**src/rtl/mips_pkg.sv**
```systemverilog
// Shared definitions for the MIPS datapath: shift op codes, shifter FSM
// state encoding and the default data path width.
package mips_pkg;

  localparam int WIDTH_DEFAULT = 32;

  // Shift operation codes as they appear on the shifter op port.
  typedef enum logic [1:0] {
    SH_SLL  = 2'b00,
    SH_SRL  = 2'b01,
    SH_SRA  = 2'b10,
    SH_ROTR = 2'b11
  } sh_op_e;

  // Sequential shifter control states.
  typedef enum logic [1:0] {
    ST_IDLE  = 2'b00,
    ST_SHIFT = 2'b01,
    ST_DONE  = 2'b10
  } sh_state_e;

endpackage : mips_pkg

```
**src/rtl/shift_step.sv**
```systemverilog
// Single-position shifter: returns value moved by exactly one bit in the
// direction selected by op. Purely combinational.
module shift_step
  import mips_pkg::*;
#(
  parameter int width = WIDTH_DEFAULT
) (
  input  sh_op_e             op_i,
  input  logic [width-1:0]   value_i,
  output logic [width-1:0]   value_o
);

  // Select the one-bit move; the inserted bit depends on the operation.
  always_comb begin
    // NOTE: assign a default first so every path drives value_o and no latch is inferred.
    value_o = value_i;
    unique case (op_i)
      SH_SLL:  value_o = {value_i[width-2:0], 1'b0};
      SH_SRL:  value_o = {1'b0, value_i[width-1:1]};
      SH_SRA:  value_o = {value_i[width-1], value_i[width-1:1]};
      SH_ROTR: value_o = {value_i[0], value_i[width-1:1]};
      default: value_o = value_i;
    endcase
  end

endmodule : shift_step

```
**src/rtl/seq_shift_unit.sv**
```systemverilog
// Multi-cycle shifter for R-type shift instructions. Moves the operand one
// bit per clock for shamt cycles, then pulses done with the result on out.
// busy is high while shifting so control can stall the PC.
module seq_shift_unit
  import mips_pkg::*;
#(
  parameter int width = WIDTH_DEFAULT,
  parameter int sh_w  = $clog2(width)
) (
  input  logic              clk,
  input  logic              rst,
  input  logic              start,
  input  logic [1:0]        op,
  input  logic [width-1:0]  in,
  input  logic [sh_w-1:0]   shamt,
  output logic [width-1:0]  out,
  output logic              busy,
  output logic              done
);

  sh_state_e         state_q, state_d;
  logic [width-1:0]  work_q,  work_d;
  logic [sh_w-1:0]   count_q, count_d;
  sh_op_e            op_q,    op_d;

  logic              accept;
  logic [width-1:0]  stepped;

  // A new request can only be taken when no shift is in flight; a start
  // seen during SHIFT is dropped rather than queued.
  assign accept = start && ((state_q == ST_IDLE) || (state_q == ST_DONE));

  shift_step #(
    .width (width)
  ) u_shift_step (
    .op_i    (op_q),
    .value_i (work_q),
    .value_o (stepped)
  );

  // State register; reset abandons any operation in flight.
  always_ff @(posedge clk or posedge rst) begin
    if (rst) begin
      state_q <= ST_IDLE;
    end else begin
      // NOTE: non-blocking so all registers update from the same pre-edge values.
      state_q <= state_d;
    end
  end

  // Next-state logic: zero shift amount goes straight to DONE.
  always_comb begin
    state_d = state_q;
    unique case (state_q)
      ST_IDLE: begin
        if (start) state_d = (shamt != '0) ? ST_SHIFT : ST_DONE;
      end
      ST_SHIFT: begin
        if (count_q == sh_w'(1)) state_d = ST_DONE;
      end
      ST_DONE: begin
        if (start) state_d = (shamt != '0) ? ST_SHIFT : ST_DONE;
        else       state_d = ST_IDLE;
      end
      default: state_d = ST_IDLE;
    endcase
  end

  // Status outputs decoded from the state.
  always_comb begin
    busy = (state_q == ST_SHIFT);
    done = (state_q == ST_DONE);
  end

  // Datapath next values: load on accept, one-bit step while shifting,
  // otherwise hold so out stays stable in IDLE and DONE.
  always_comb begin
    work_d  = work_q;
    count_d = count_q;
    op_d    = op_q;
    if (accept) begin
      work_d  = in;
      count_d = shamt;
      op_d    = sh_op_e'(op);
    end else if (state_q == ST_SHIFT) begin
      work_d  = stepped;
      count_d = count_q - sh_w'(1);
    end
  end

  // Datapath registers; reset clears the result asynchronously.
  always_ff @(posedge clk or posedge rst) begin
    if (rst) begin
      work_q  <= '0;
      count_q <= '0;
      op_q    <= SH_SLL;
    end else begin
      work_q  <= work_d;
      count_q <= count_d;
      op_q    <= op_d;
    end
  end

  assign out = work_q;

endmodule : seq_shift_unit

```
**config.mk**
```make
export PLATFORM = asap7
export DESIGN_NAME = seq_shift_unit
export DESIGN_NICKNAME = d
export VERILOG_FILES = /design/src/rtl/mips_pkg.sv /design/src/rtl/shift_step.sv /design/src/rtl/seq_shift_unit.sv
export SDC_FILE = /design/constraint.sdc
export NUM_CORES = 1
export LEC_CHECK = 0
export ABC_AREA = 1
export BUFFER_PORTS_ARGS = -buffer_cell BUFx4_ASAP7_75t_R
export CAP_MARGIN = 20
export CELL_PAD_IN_SITES_DETAIL_PLACEMENT = 1
export CELL_PAD_IN_SITES_GLOBAL_PLACEMENT = 1
export CORE_MARGIN = 3
export CORE_UTILIZATION = 44
export CORNER = TC
export CTS_BUF_LIST = BUFx8_ASAP7_75t_R
export DETAILED_ROUTE_END_ITERATION = 8
export GPL_TIMING_DRIVEN = 0
export PLACE_DENSITY_LB_ADDON = 0.1
export SYNTH_ARGS = -nofsm -noshare
export SYNTH_HDL_FRONTEND = slang
export SYNTH_SLANG_ARGS = --single-unit
```
**constraint.sdc**
```tcl
# times in ps, capacitances in fF
create_clock -name clk -period 330 [get_ports clk]
set_clock_uncertainty 5 [all_clocks]
set_input_delay 49.5 -clock clk [delete_from_list [all_inputs] [get_ports clk]]
set_output_delay 49.5 -clock clk [all_outputs]
set_load 0.5 [all_outputs]
```
**asap7_excerpts/config.mk**
```make
# Some lines of asap7/config.mk
# The design's config.mk overrides what is set with ?=.
export DONT_USE_CELLS          = *x1p*_ASAP7* *xp*_ASAP7*
export DONT_USE_CELLS          += SDF* ICG*
export PLACE_DENSITY ?= 0.60
export MIN_ROUTING_LAYER       ?= M2
export MIN_CLK_ROUTING_LAYER   ?= M4
export MAX_ROUTING_LAYER       ?= M7
```
**asap7_excerpts/tech.lef**
```lef
# Some lines of asap7/lef/asap7_tech_1x_201209.lef
LAYER M2
  TYPE ROUTING ;
  DIRECTION HORIZONTAL ;
  WIDTH 0.018 ;
  PITCH 0.045 0.036 ;
END M2
LAYER M3
  TYPE ROUTING ;
  DIRECTION VERTICAL ;
  PITCH 0.036 ;
  WIDTH 0.018 ;
END M3
LAYER M4
  TYPE ROUTING ;
  DIRECTION HORIZONTAL ;
  PITCH 0.048 ;
  WIDTH 0.024 ;
END M4
LAYER M5
  TYPE ROUTING ;
  DIRECTION VERTICAL ;
  PITCH 0.048 ;
  WIDTH 0.024 ;
END M5
LAYER M6
  TYPE ROUTING ;
  DIRECTION HORIZONTAL ;
  PITCH 0.064 ;
  WIDTH 0.032 ;
END M6
LAYER M7
  TYPE ROUTING ;
  DIRECTION VERTICAL ;
  PITCH 0.064 ;
  WIDTH 0.032 ;
  TYPE ROUTING ;
  DIRECTION VERTICAL ;
END M7
# Some lines of asap7/lef/asap7sc7p5t_28_R_1x_220121a.lef
SITE asap7sc7p5t
  CLASS CORE ;
  SIZE 0.054 BY 0.270 ;
END asap7sc7p5t
```
**asap7_excerpts/setRC.tcl**
```tcl
# Some lines of asap7/setRC.tcl
# kohm/um and fF/um, for estimates until the routed wires are extracted.
set_layer_rc -layer M2 -resistance 4.62311E-02 -capacitance 1.84542E-01
set_layer_rc -layer M3 -resistance 3.63251E-02 -capacitance 1.53955E-01
set_layer_rc -layer M4 -resistance 2.03083E-02 -capacitance 1.89434E-01
set_layer_rc -layer M5 -resistance 1.93005E-02 -capacitance 1.71593E-01
set_layer_rc -layer M6 -resistance 1.18619E-02 -capacitance 1.76146E-01
set_layer_rc -layer M7 -resistance 1.25311E-02 -capacitance 1.47030E-01
set_wire_rc -signal -resistance 3.23151E-02 -capacitance 1.73323E-01
set_wire_rc -clock -resistance 5.13971E-02 -capacitance 1.44549E-01
```
**asap7_excerpts/cells.lib**
```liberty
/* An excerpt, not the whole library; the values are those that the flow read. It holds, for a
   selection of cell families, the type with the most total area after synthesis of the first run.
   Some cells of the worst setup path after layout of the first run are included. Delay tables are
   given for some arcs of that path. All files have the units and conditions of the first. Other
   cells, attributes and tables are omitted. */
/* asap7/lib/NLDM/asap7sc7p5t_OA_RVT_TT_nldm_211120.lib.gz */
library (asap7sc7p5t_OA_RVT_TT_nldm_211120) {
  delay_model : table_lookup;
  capacitive_load_unit (1,ff);
  leakage_power_unit : "1pW";
  time_unit : "1ps";
  voltage_unit : "1V";
  nom_temperature : 25;
  nom_voltage : 0.7;
  operating_conditions (PVT_0P7V_25C) {
    process : 1;
    temperature : 25;
    voltage : 0.7;
  }
  lu_table_template (delay_template_7x7_x1) {
    variable_1 : input_net_transition;
    variable_2 : total_output_net_capacitance;
  }
  cell (OAI21x1_ASAP7_75t_R) {
    area : 0.11664;
    leakage_power () {
      value : 140.085;
    }
    pin (Y) {
      direction : output;
      function : "(!A1 * !A2) + (!B)";
      timing () {
        related_pin : "A1";
        timing_sense : negative_unate;
        timing_type : combinational;
        cell_rise (delay_template_7x7_x1) {
          index_1 ("5, 10, 20, 40, 80, 160, 320");
          index_2 ("0.72, 1.44, 2.88, 5.76, 11.52, 23.04, 46.08");
          values ( \
            "10.3316, 13.1814, 18.8372, 30.0249, 52.3277, 96.8692, 185.869", \
            "11.8486, 14.727, 20.4185, 31.5702, 53.9106, 98.4307, 187.404", \
            "14.9952, 18.023, 23.7343, 34.8714, 57.1136, 101.681, 190.586", \
            "19.4931, 23.4895, 30.292, 41.7025, 63.7443, 108.134, 197.146", \
            "25.6414, 30.8957, 39.9554, 54.438, 77.4349, 121.961, 210.727", \
            "34.0132, 41.0289, 53.0984, 72.1754, 102.44, 149.52, 238.686", \
            "46.4748, 55.475, 71.1027, 96.6761, 136.315, 198.535, 293.891" \
          );
        }
      }
    }
    pin (A1) {
      direction : input;
      capacitance : 1.1124;
    }
    pin (A2) {
      direction : input;
      capacitance : 0.952497;
    }
    pin (B) {
      direction : input;
      capacitance : 1.25069;
    }
  }
}
/* asap7/lib/NLDM/asap7sc7p5t_SEQ_RVT_TT_nldm_220123.lib */
library (asap7sc7p5t_SEQ_RVT_TT_nldm_220123) {
  lu_table_template (delay_template_7x7) {
    variable_1 : input_net_transition;
    variable_2 : total_output_net_capacitance;
  }
  cell (DFFASRHQNx1_ASAP7_75t_R) {
    area : 0.37908;
    leakage_power () {
      value : 288.555;
    }
    pin (QN) {
      direction : output;
      function : "IQN";
      timing () {
        related_pin : "CLK";
        timing_sense : non_unate;
        timing_type : rising_edge;
        cell_rise (delay_template_7x7) {
          index_1 ("5, 10, 20, 40, 80, 160, 320");
          index_2 ("0.72, 1.44, 2.88, 5.76, 11.52, 23.04, 46.08");
          values ( \
            "51.286, 56.4726, 65.0016, 79.1087, 103.387, 149.391, 240.437", \
            "53.0107, 58.1956, 66.7304, 80.8384, 105.117, 151.12, 242.151", \
            "56.3661, 61.5683, 70.0939, 84.197, 108.496, 154.343, 245.679", \
            "61.9452, 67.1315, 75.668, 89.7751, 114.05, 160.054, 251.087", \
            "69.8395, 75.034, 83.5705, 97.6775, 121.97, 167.944, 259.157", \
            "80.5917, 85.7686, 94.3048, 108.414, 132.658, 178.637, 269.669", \
            "94.6007, 99.7828, 108.309, 122.414, 146.703, 192.672, 283.54" \
          );
        }
      }
    }
    pin (CLK) {
      direction : input;
      capacitance : 0.462899;
    }
    pin (D) {
      direction : input;
      capacitance : 0.561679;
    }
    pin (RESETN) {
      direction : input;
      capacitance : 0.73979;
    }
    pin (SETN) {
      direction : input;
      capacitance : 1.07945;
    }
    ff (IQN,IQNN) {
      clear : "!SETN";
      clocked_on : "CLK";
      next_state : "!D";
      preset : "!RESETN";
    }
  }
}
/* asap7/lib/NLDM/asap7sc7p5t_SIMPLE_RVT_TT_nldm_211120.lib.gz */
library (asap7sc7p5t_SIMPLE_RVT_TT_nldm_211120) {
  cell (NAND2x1_ASAP7_75t_R) {
    area : 0.08748;
    leakage_power () {
      value : 91.2355;
    }
    pin (Y) {
      direction : output;
      function : "(!A) + (!B)";
    }
    pin (A) {
      direction : input;
      capacitance : 0.990183;
    }
    pin (B) {
      direction : input;
      capacitance : 0.990331;
    }
  }
  cell (NOR2x1_ASAP7_75t_R) {
    area : 0.08748;
    leakage_power () {
      value : 82.0628;
    }
    pin (Y) {
      direction : output;
      function : "(!A * !B)";
    }
    pin (A) {
      direction : input;
      capacitance : 1.00136;
    }
    pin (B) {
      direction : input;
      capacitance : 1.01718;
    }
  }
}
```
; ---- Use of the excerpt's cells after synthesis of the first run
[synth_cells_by_type]
columns = lib_cell, n, area_um2
row1 = DFFASRHQNx1, 41, 15.542
row2 = NAND2x1, 45, 3.937
row3 = OAI21x1, 33, 3.849
row4 = NOR2x1, 35, 3.062
row5 = other types (20), 162, 15.265
row6 = total, 316, 41.655

; ---- Worst setup path after layout of the first run, arc by arc
; With extracted wires. A load is pins plus wire; the timer also models wire resistance, so a delay can differ from the table's value at that load.
[layout_launch]
path_kind = register to register
launch_clk_at_ps = 48.5
[layout_arcs]
columns = lib_cell, pins, edges, wire_delay_in_ps, input_slew_ps, output_load_fF, cell_delay_ps
row1 = DFFASRHQNx1, CLK->QN, rise->rise, 0.0, 16.5, 3.38, 71.3
row2 = INVx1, A->Y, rise->fall, 0.2, 44.2, 2.70, 24.5
row3 = NOR2x2, B->Y, fall->rise, 0.2, 28.4, 24.53, 58.9
row4 = NOR2x2, A->Y, rise->fall, 4.6, 120.6, 9.20, 53.3
row5 = INVx3, A->Y, fall->rise, 0.9, 62.8, 13.22, 40.2
row6 = OAI21x1, B->Y, rise->fall, 2.2, 55.3, 1.17, 20.2
row7 = OAI21x1, A1->Y, fall->rise, 0.1, 22.0, 1.24, 17.7
[layout_capture]
arrival_ps = 342.9
required_time_ps = 353.8
slack_ps = 10.9

==> results of run 1 <==
## routing by layer
| layer | track usage (%) | vias up |
|---|---|---|
| M1 | - | 1224 |
| M2 | 11.2 | 1797 |
| M3 | 11.1 | 148 |
| M4 | 3.33 | 52 |
| M5 | 2.38 | 0 |
| M6 | 0 | 0 |
| M7 | 0 | - |
## final timing paths
kind / start / slack (ps) / end / depth (start not counted)
setup / recovery: state_q[1] / 11 / out[21] / 6
hold / removal: rst / 13 / out[8] / 2
hold reg to reg: count_q[0] / 67 / count_q[0] / 1
max in group asynchronous: rst / 241 / out[22] / 3
setup reg to reg: state_q[1] / 11 / out[21] / 6
min in group clk: in[6] / 24 / out[6] / 3
## cell usage after synthesis, drive strengths merged
master / instances
INV: 49
NAND2: 46
DFFASRHQN: 41
NOR2: 37
OAI21: 33
AOI211: 17
BUF: 17
AOI22: 16
AND2: 15
OR3: 15
AOI21: 13
AO21: 4
NOR3: 3
OA21: 3
AND3: 2
OR2: 2
OAI22: 1
TIEHI: 1
XOR2: 1
## power breakdown
| group | internal (mW) | leakage (nW) | switching, mW |
|---|---|---|---|
| sequential | 0.263 | 7.08 | 0.0603 |
| combinational | 0.360 | 27.2 | 0.504 |
| clock | 0.0534 | 1.27 | 0.0506 |
| total | 0.677 | 35.5 | 0.615 |
## area by class of cell
| type | instances | area (um^2) | area share [%] |
|---|---|---|---|
| Inverter | 49 | 2.22 | 4.08 |
| Multi-Input combinational cell | 208 | 22.5 | 41.4 |
| Clock inverter | 3 | 0.131 | 0.241 |
| Tie cell | 41 | 1.79 | 3.30 |
| Timing Repair Buffer | 76 | 7.98 | 14.7 |
| Sequential cell | 41 | 15.5 | 28.6 |
| Clock buffer | 5 | 0.875 | 1.61 |
| Tap cell | 70 | 2.04 | 3.75 |
| Buffer | 16 | 1.27 | 2.33 |
## state kept, by name (all words and copies together), names as in the netlist
name and flops:
count_q 5, state_q 2, out 32, op_q 2
## critical path, stage by stage (launching register included)
cell and delay [ps]:
DFFASRHQNx1 71, INVx1 25, NOR2x2 59, NOR2x2 53, INVx3 40, OAI21x1 20, OAI21x1 18
## placed cells by master (no fill, tap or decap), types with 5 or more instances in the layout
cell type / netlist / layout
BUFx4: 0 / 75
INVx1: 46 / 48
NAND2x1: 45 / 45
DFFASRHQNx1: 41 / 41
TIEHIx1: 1 / 41
NOR2x1: 35 / 35
OAI21x1: 33 / 33
AOI211x1: 17 / 17
AOI22x1: 16 / 16
AND2x2: 15 / 15
OR3x1: 15 / 15
AOI21x1: 13 / 13
BUFx2: 10 / 9
BUFx3: 7 / 7
BUFx8: 0 / 5
## timing repair
item / CTS / global route
setup endpoints to repair: 1 / 0
resized for setup: 0 / 0
hold buffers: 0 / 0
## logic make-up (layout without fill, tap and decap cells)
family / after synthesis / after routing
xor gates and xnor gates: 1 / 1
DFF: 41 / 41
and+or+nand+nor: 120 / 120
buffers and inverters: 66 / 149
AOI/OAI and AO/OA: 87 / 87
other: 1 / 41
## through the flow
step / cell area, um^2 / utilization, % / std cells / hold slack (ps) / setup WS (ps)
2_1_floorplan: 43.4 / - / 356 / 50.1 / 69.0
3_3_place_gp: 53.1 / 58.1 / 501 / 65.7 / 45.1
3_5_place_dp: 53.4 / 58.5 / 502 / 66.9 / 43.1
4_1_cts: 54.4 / 59.5 / 509 / 13.4 / 16.7
5_1_grt: 54.4 / 59.5 / 509 / 12.1 / 0.366
6_report: 54.4 / 59.5 / 509 / 13.2 / 10.9
==> implementation parameters, run 1 <==
Parameter                              Value

Run status
  Run status    complete, no violations

Logic synthesis
  Register area share after synthesis    37.3%
  Area fraction of the dominant cell type after synthesis    37.3%
  Netlist Area Pre-Place    41.7 um^2
  Compound-cell area share of the yosys netlist    27.5%
  Area share of and/or/nand/nor cells after synthesis    26.1%
  Number of flip-flops and latches in the synthesized netlist    41
  Biggest area consumer among synthesized cells    DFFASRHQNx1
  Leading cell types by total area after synthesis    DFFASRHQNx1, NAND2x1, OAI21x1
  Yosys cell types    24
  XOR/XNOR share of the synthesized area    0.385%
  Dominant combinational cell family by area after synthesis    compound AO/OA/AOI/OAI gates
  Number of synthesis warnings    1
  Post-Synthesis Mean Instance Area    0.132 um^2
  Adder and majority cell fraction of the synthesized area    0%
  Synthesized instance count    316

Critical path
  Critical path arrival    343 ps
  Data required time at the worst endpoint    354 ps
  Highest fanout seen on the critical path    18
  Capturing element type of the critical path    flip-flop
  Critical path class    flip-flop to flip-flop
  Type of origin of the critical path    flip-flop

Clock tree
  H-tree Lvls    2
  Clock transition time at the flip-flop clock pins of the worst setup and hold paths    17 ps
  Clock latency on the worst-skew pair    49 ps
  TritonCTS buffer count    5
  Clock root buffer    BUFx8
  Sink count of the clock tree    41
  Clock tree from TritonCTS    built
  Maximum clock insertion buffer count    2
  Total setup buffers inserted after CTS    0

STA
  Number of max-slew violations in the final report    0
  Maximum operating frequency    3.13 GHz
  Fin Setup TNS    0 ps
  Endpoints failing hold    0
  Final setup violation count    0
  Final period demand of the worst path    319 ps
  Slew Limit Headroom    62.1%
  Period Utilization, post-route    96.7%
  Unrepaired setup endpoints after global routing    no
  Actual transition at the worst max-transition pin    121 ps

Final layout
  Fill count    719
  Nets    480
  Fraction of layout instances using a drive strength above 1    28.5%
  Area Overhead vs Synth    30.5%
  Antenna cell count    0

Drt
  Drt via density    6.33
  Antenna violation net count after detailed routing    0
  Via count    3221
  Routed wire per std cell    2.29 um
  Detailed-route wire length    1160 um
  Highest Signal Layer    M5
  First-iteration detailed-routing DRC count    21
  Remaining DRCs    0
  Wl on M2    411 um
  M4 layer wire length in the routed design    132 um
  Length of the first detailed-routing pass in iterations    4
  M3 WL    541 um

Place
  I/O Buffers    75
  Post-detailed-placement half-perimeter wirelength    943 um
  RePlAce Congestion    0.538

Floorplan
  I/O pins    76
  Area enclosed by the die boundary    247 um^2
  Die width    15.7 um
  Site row count    35
  Y dimension of the die    15.7 um
  Placeable core region    91.3 um^2
  Initial standard-cell utilization of the core    45.6%

Global routing
  Maximum number of pins on one net before global-route repair    30
  GRT Residual Overflow    0
  Wire length of the first global-routing pass    1790 um
  Aggregate global-route resource usage    5.71%
  Number of global-route vias before repair    3242

Run
  Maximum capacitance violations    0

Worst hold path
  Class of the tightest hold or removal check    input pin to async pin

Power and ir drop
  Overall power after layout    1.29 mW
  Leakage power    35.5 nW
  Worst vdd ir    6.16 mV
  Cell Pwr Density    23800 mW/mm^2
Note: power is estimated with default switching activity, not from simulation.
==> inputs of run 2 (changes only) <==
Settings changed: GPL_TIMING_DRIVEN 0 to default.
==> run 2 against run 1 <==
  * Total power down 2.7%
  * Non-clock buffer count down 8
  * Critical path depth unchanged
  * Sequential power about the same
  * Sequential share of layout area up 0.41 points
  * First-iteration DRC count rose to 2.6 times the previous value
  * Setup slack better by 39 ps
  * Critical endpoint is now out[7]
  * Core utilization down 0.85 points
  * Flip-flop and latch count unchanged
  * Maximum frequency up 14%
  * Die area unchanged
  * Combinational power down 3.6%
==> implementation parameters, run 2 (synthesized netlist as in run 1, its figures left out) <==
Parameter                              Value

Run status
  Run status    complete, no violations

Clock tree
  H-tree Lvls    2
  Clock latency on the worst-skew pair    48 ps
  Clock transition time at the flip-flop clock pins of the worst setup and hold paths    16 ps
  Number of gates given a new drive strength after cts    0
  Total setup buffers inserted after CTS    0
  Sink count of the clock tree    41
  Maximum clock insertion buffer count    2
  Clock tree from TritonCTS    built
  Count of hold-fix buffers inserted at cts    0
  Clock root buffer    BUFx8
  TritonCTS buffer count    5

Final layout
  Most common cell after layout, fill and taps aside    BUFx4
  Fill count    708
  Nets    472
  Fraction of layout instances using a drive strength above 1    27.3%
  Multi-input combinational cell area    22.5 um^2
  Leading cell types in the layout, fill and taps excluded    BUFx4, INVx1, NAND2x1
  Final standard cell utilization of the core    58.7%
  Area Overhead vs Synth    28.7%
  Storage cell area    15.5 um^2
  Number of flip-flops under the largest register name    32
  Antenna cell count    0

Drt
  First-iteration detailed-routing DRC count    54
  Drt via density    6.26
  Remaining DRCs    0
  Routed wire per std cell    2.10 um
  Via count    3125
  Antenna violation net count after detailed routing    0
  Detailed-route wire length    1050 um
  Length of the first detailed-routing pass in iterations    4

Floorplan
  Area enclosed by the die boundary    247 um^2
  Placeable core region    91.3 um^2
  Y dimension of the die    15.7 um
  I/O pins    76
  Die width    15.7 um
  Initial standard-cell utilization of the core    45.6%
  Site row count    35

STA
  Actual transition at the worst max-transition pin    154 ps
  Worst Hold Slack    24.2 ps
  Number of max-slew violations in the final report    0
  Maximum operating frequency    3.57 GHz
  Final period demand of the worst path    280 ps
  Fin Setup TNS    0 ps
  Minimum setup slack in the final design    49.8 ps
  Endpoints failing hold    0
  Unrepaired setup endpoints after global routing    no
  Slew Limit Headroom    52.0%
  Final setup violation count    0
  Period Utilization, post-route    84.9%

Power and ir drop
  Internal power    667 uW
  Combinational Power Share    66.3%
  Portion of total power attributed to the clock network    8.0%
  Net switching fraction of the power    47.0%
  Leakage power    34.7 nW
  Cell Pwr Density    23500 mW/mm^2
  Sw power    590 uW
  Sequential group share of total power    25.6%
  Worst vdd ir    6.90 mV
  Overall power after layout    1.26 mW

Critical path
  Capturing element type of the critical path    flip-flop
  Reg2reg setup slack    50 ps
  Slowest stage delay, CP    85 ps
  Data required time at the worst endpoint    356 ps
  Endpoint of the worst-slack reg-to-reg timing path    out[7]
  Highest fanout seen on the critical path    34
  Cells along the critical path    NAND2x2 -> INVx2 -> NOR2x2 -> BUFx6f -> AOI22x1 -> NAND2x1
  Slowest CP cell    DFFASRHQNx1
  Critical path arrival    306 ps
  Critical path class    flip-flop to flip-flop
  R2R cell count    6
  Type of origin of the critical path    flip-flop
  Startpoint of the most critical register-to-register path    state_q[0]

Global routing
  Aggregate global-route resource usage    5.13%
  Wire length of the first global-routing pass    1630 um
  Maximum number of pins on one net before global-route repair    42
  GRT Residual Overflow    0
  Number of global-route vias before repair    3106

Worst hold path
  Class of the tightest hold or removal check    input pin to flip-flop
  Number of instances on the worst hold path    2
  Launch point of the worst hold path    op[0]
  Sink of the worst hold path    op_q[0]

Place
  Worst slack after detailed placement    50.1 ps
  RePlAce Congestion    0.529
  I/O Buffers    75
  Post-detailed-placement half-perimeter wirelength    826 um

Run
  Maximum capacitance violations    0
run 2: changes by cell type in the layout (fill, tap and decap cells not counted), sizes merged:
cell,before,now
INV,52,50
BUF,97,89
run 2: worst max-delay path: cells and delay by family, from the launching register on:
family / cells / cell delay (ps)
DFF: 1 / 85
AOI/OAI and AO/OA: 1 / 19
buffers and inverters: 2 / 76
and+or+nand+nor: 3 / 66
run 2: cell type report:
cell class	count	share of cell area, %
well taps	70	3.81
repair buffers	84	16.0
tie cells	41	3.35
flip-flops and latches	41	29.0
multi-input cells	208	42.0
clock buffers	5	1.63
inverters	49	4.11
clock inverters	1	0.109
run 2: per-stage QoR:
stage | std cells | area, um^2
4_1_cts | 499 | 53.6
3_5_place_dp | 493 | 52.7
6_report | 499 | 53.6
2_1_floorplan | 356 | 43.4
5_1_grt | 499 | 53.6
3_3_place_gp | 493 | 52.7
run 2: power groups by stage:
stage	combinational, mW	sequential (mW)	clock [mW]
final	0.834	0.322	0.101
after global routing	0.889	0.328	0.106
after CTS	0.849	0.323	0.103
after detailed placement	0.845	0.326	0
after global placement	0.836	0.325	0
after floorplan	0.659	0.318	0
run 2: worst max path at each step:
stage,start,to,cells past startpoint
4_1_cts,state_q[0],out[14],6
6_report,state_q[0],out[7],6
2_1_floorplan,state_q[0],out[11],6
3_5_place_dp,state_q[0],out[14],6
5_1_grt,state_q[0],out[4],6
3_3_place_gp,state_q[0],out[14],6
run 2: routing by layer:
| layer | vias to the layer above | GRT usage (%) | routed length [um] |
|---|---|---|---|
| M1 | 1206 | - | - |
| M2 | 1735 | 9.79 | 356 |
| M3 | 129 | 10.3 | 504 |
| M4 | 53 | 2.82 | 116 |
| M5 | 2 | 2.19 | 72 |
| M6 | 0 | 0 | 0 |
| M7 | - | 0 | 0 |
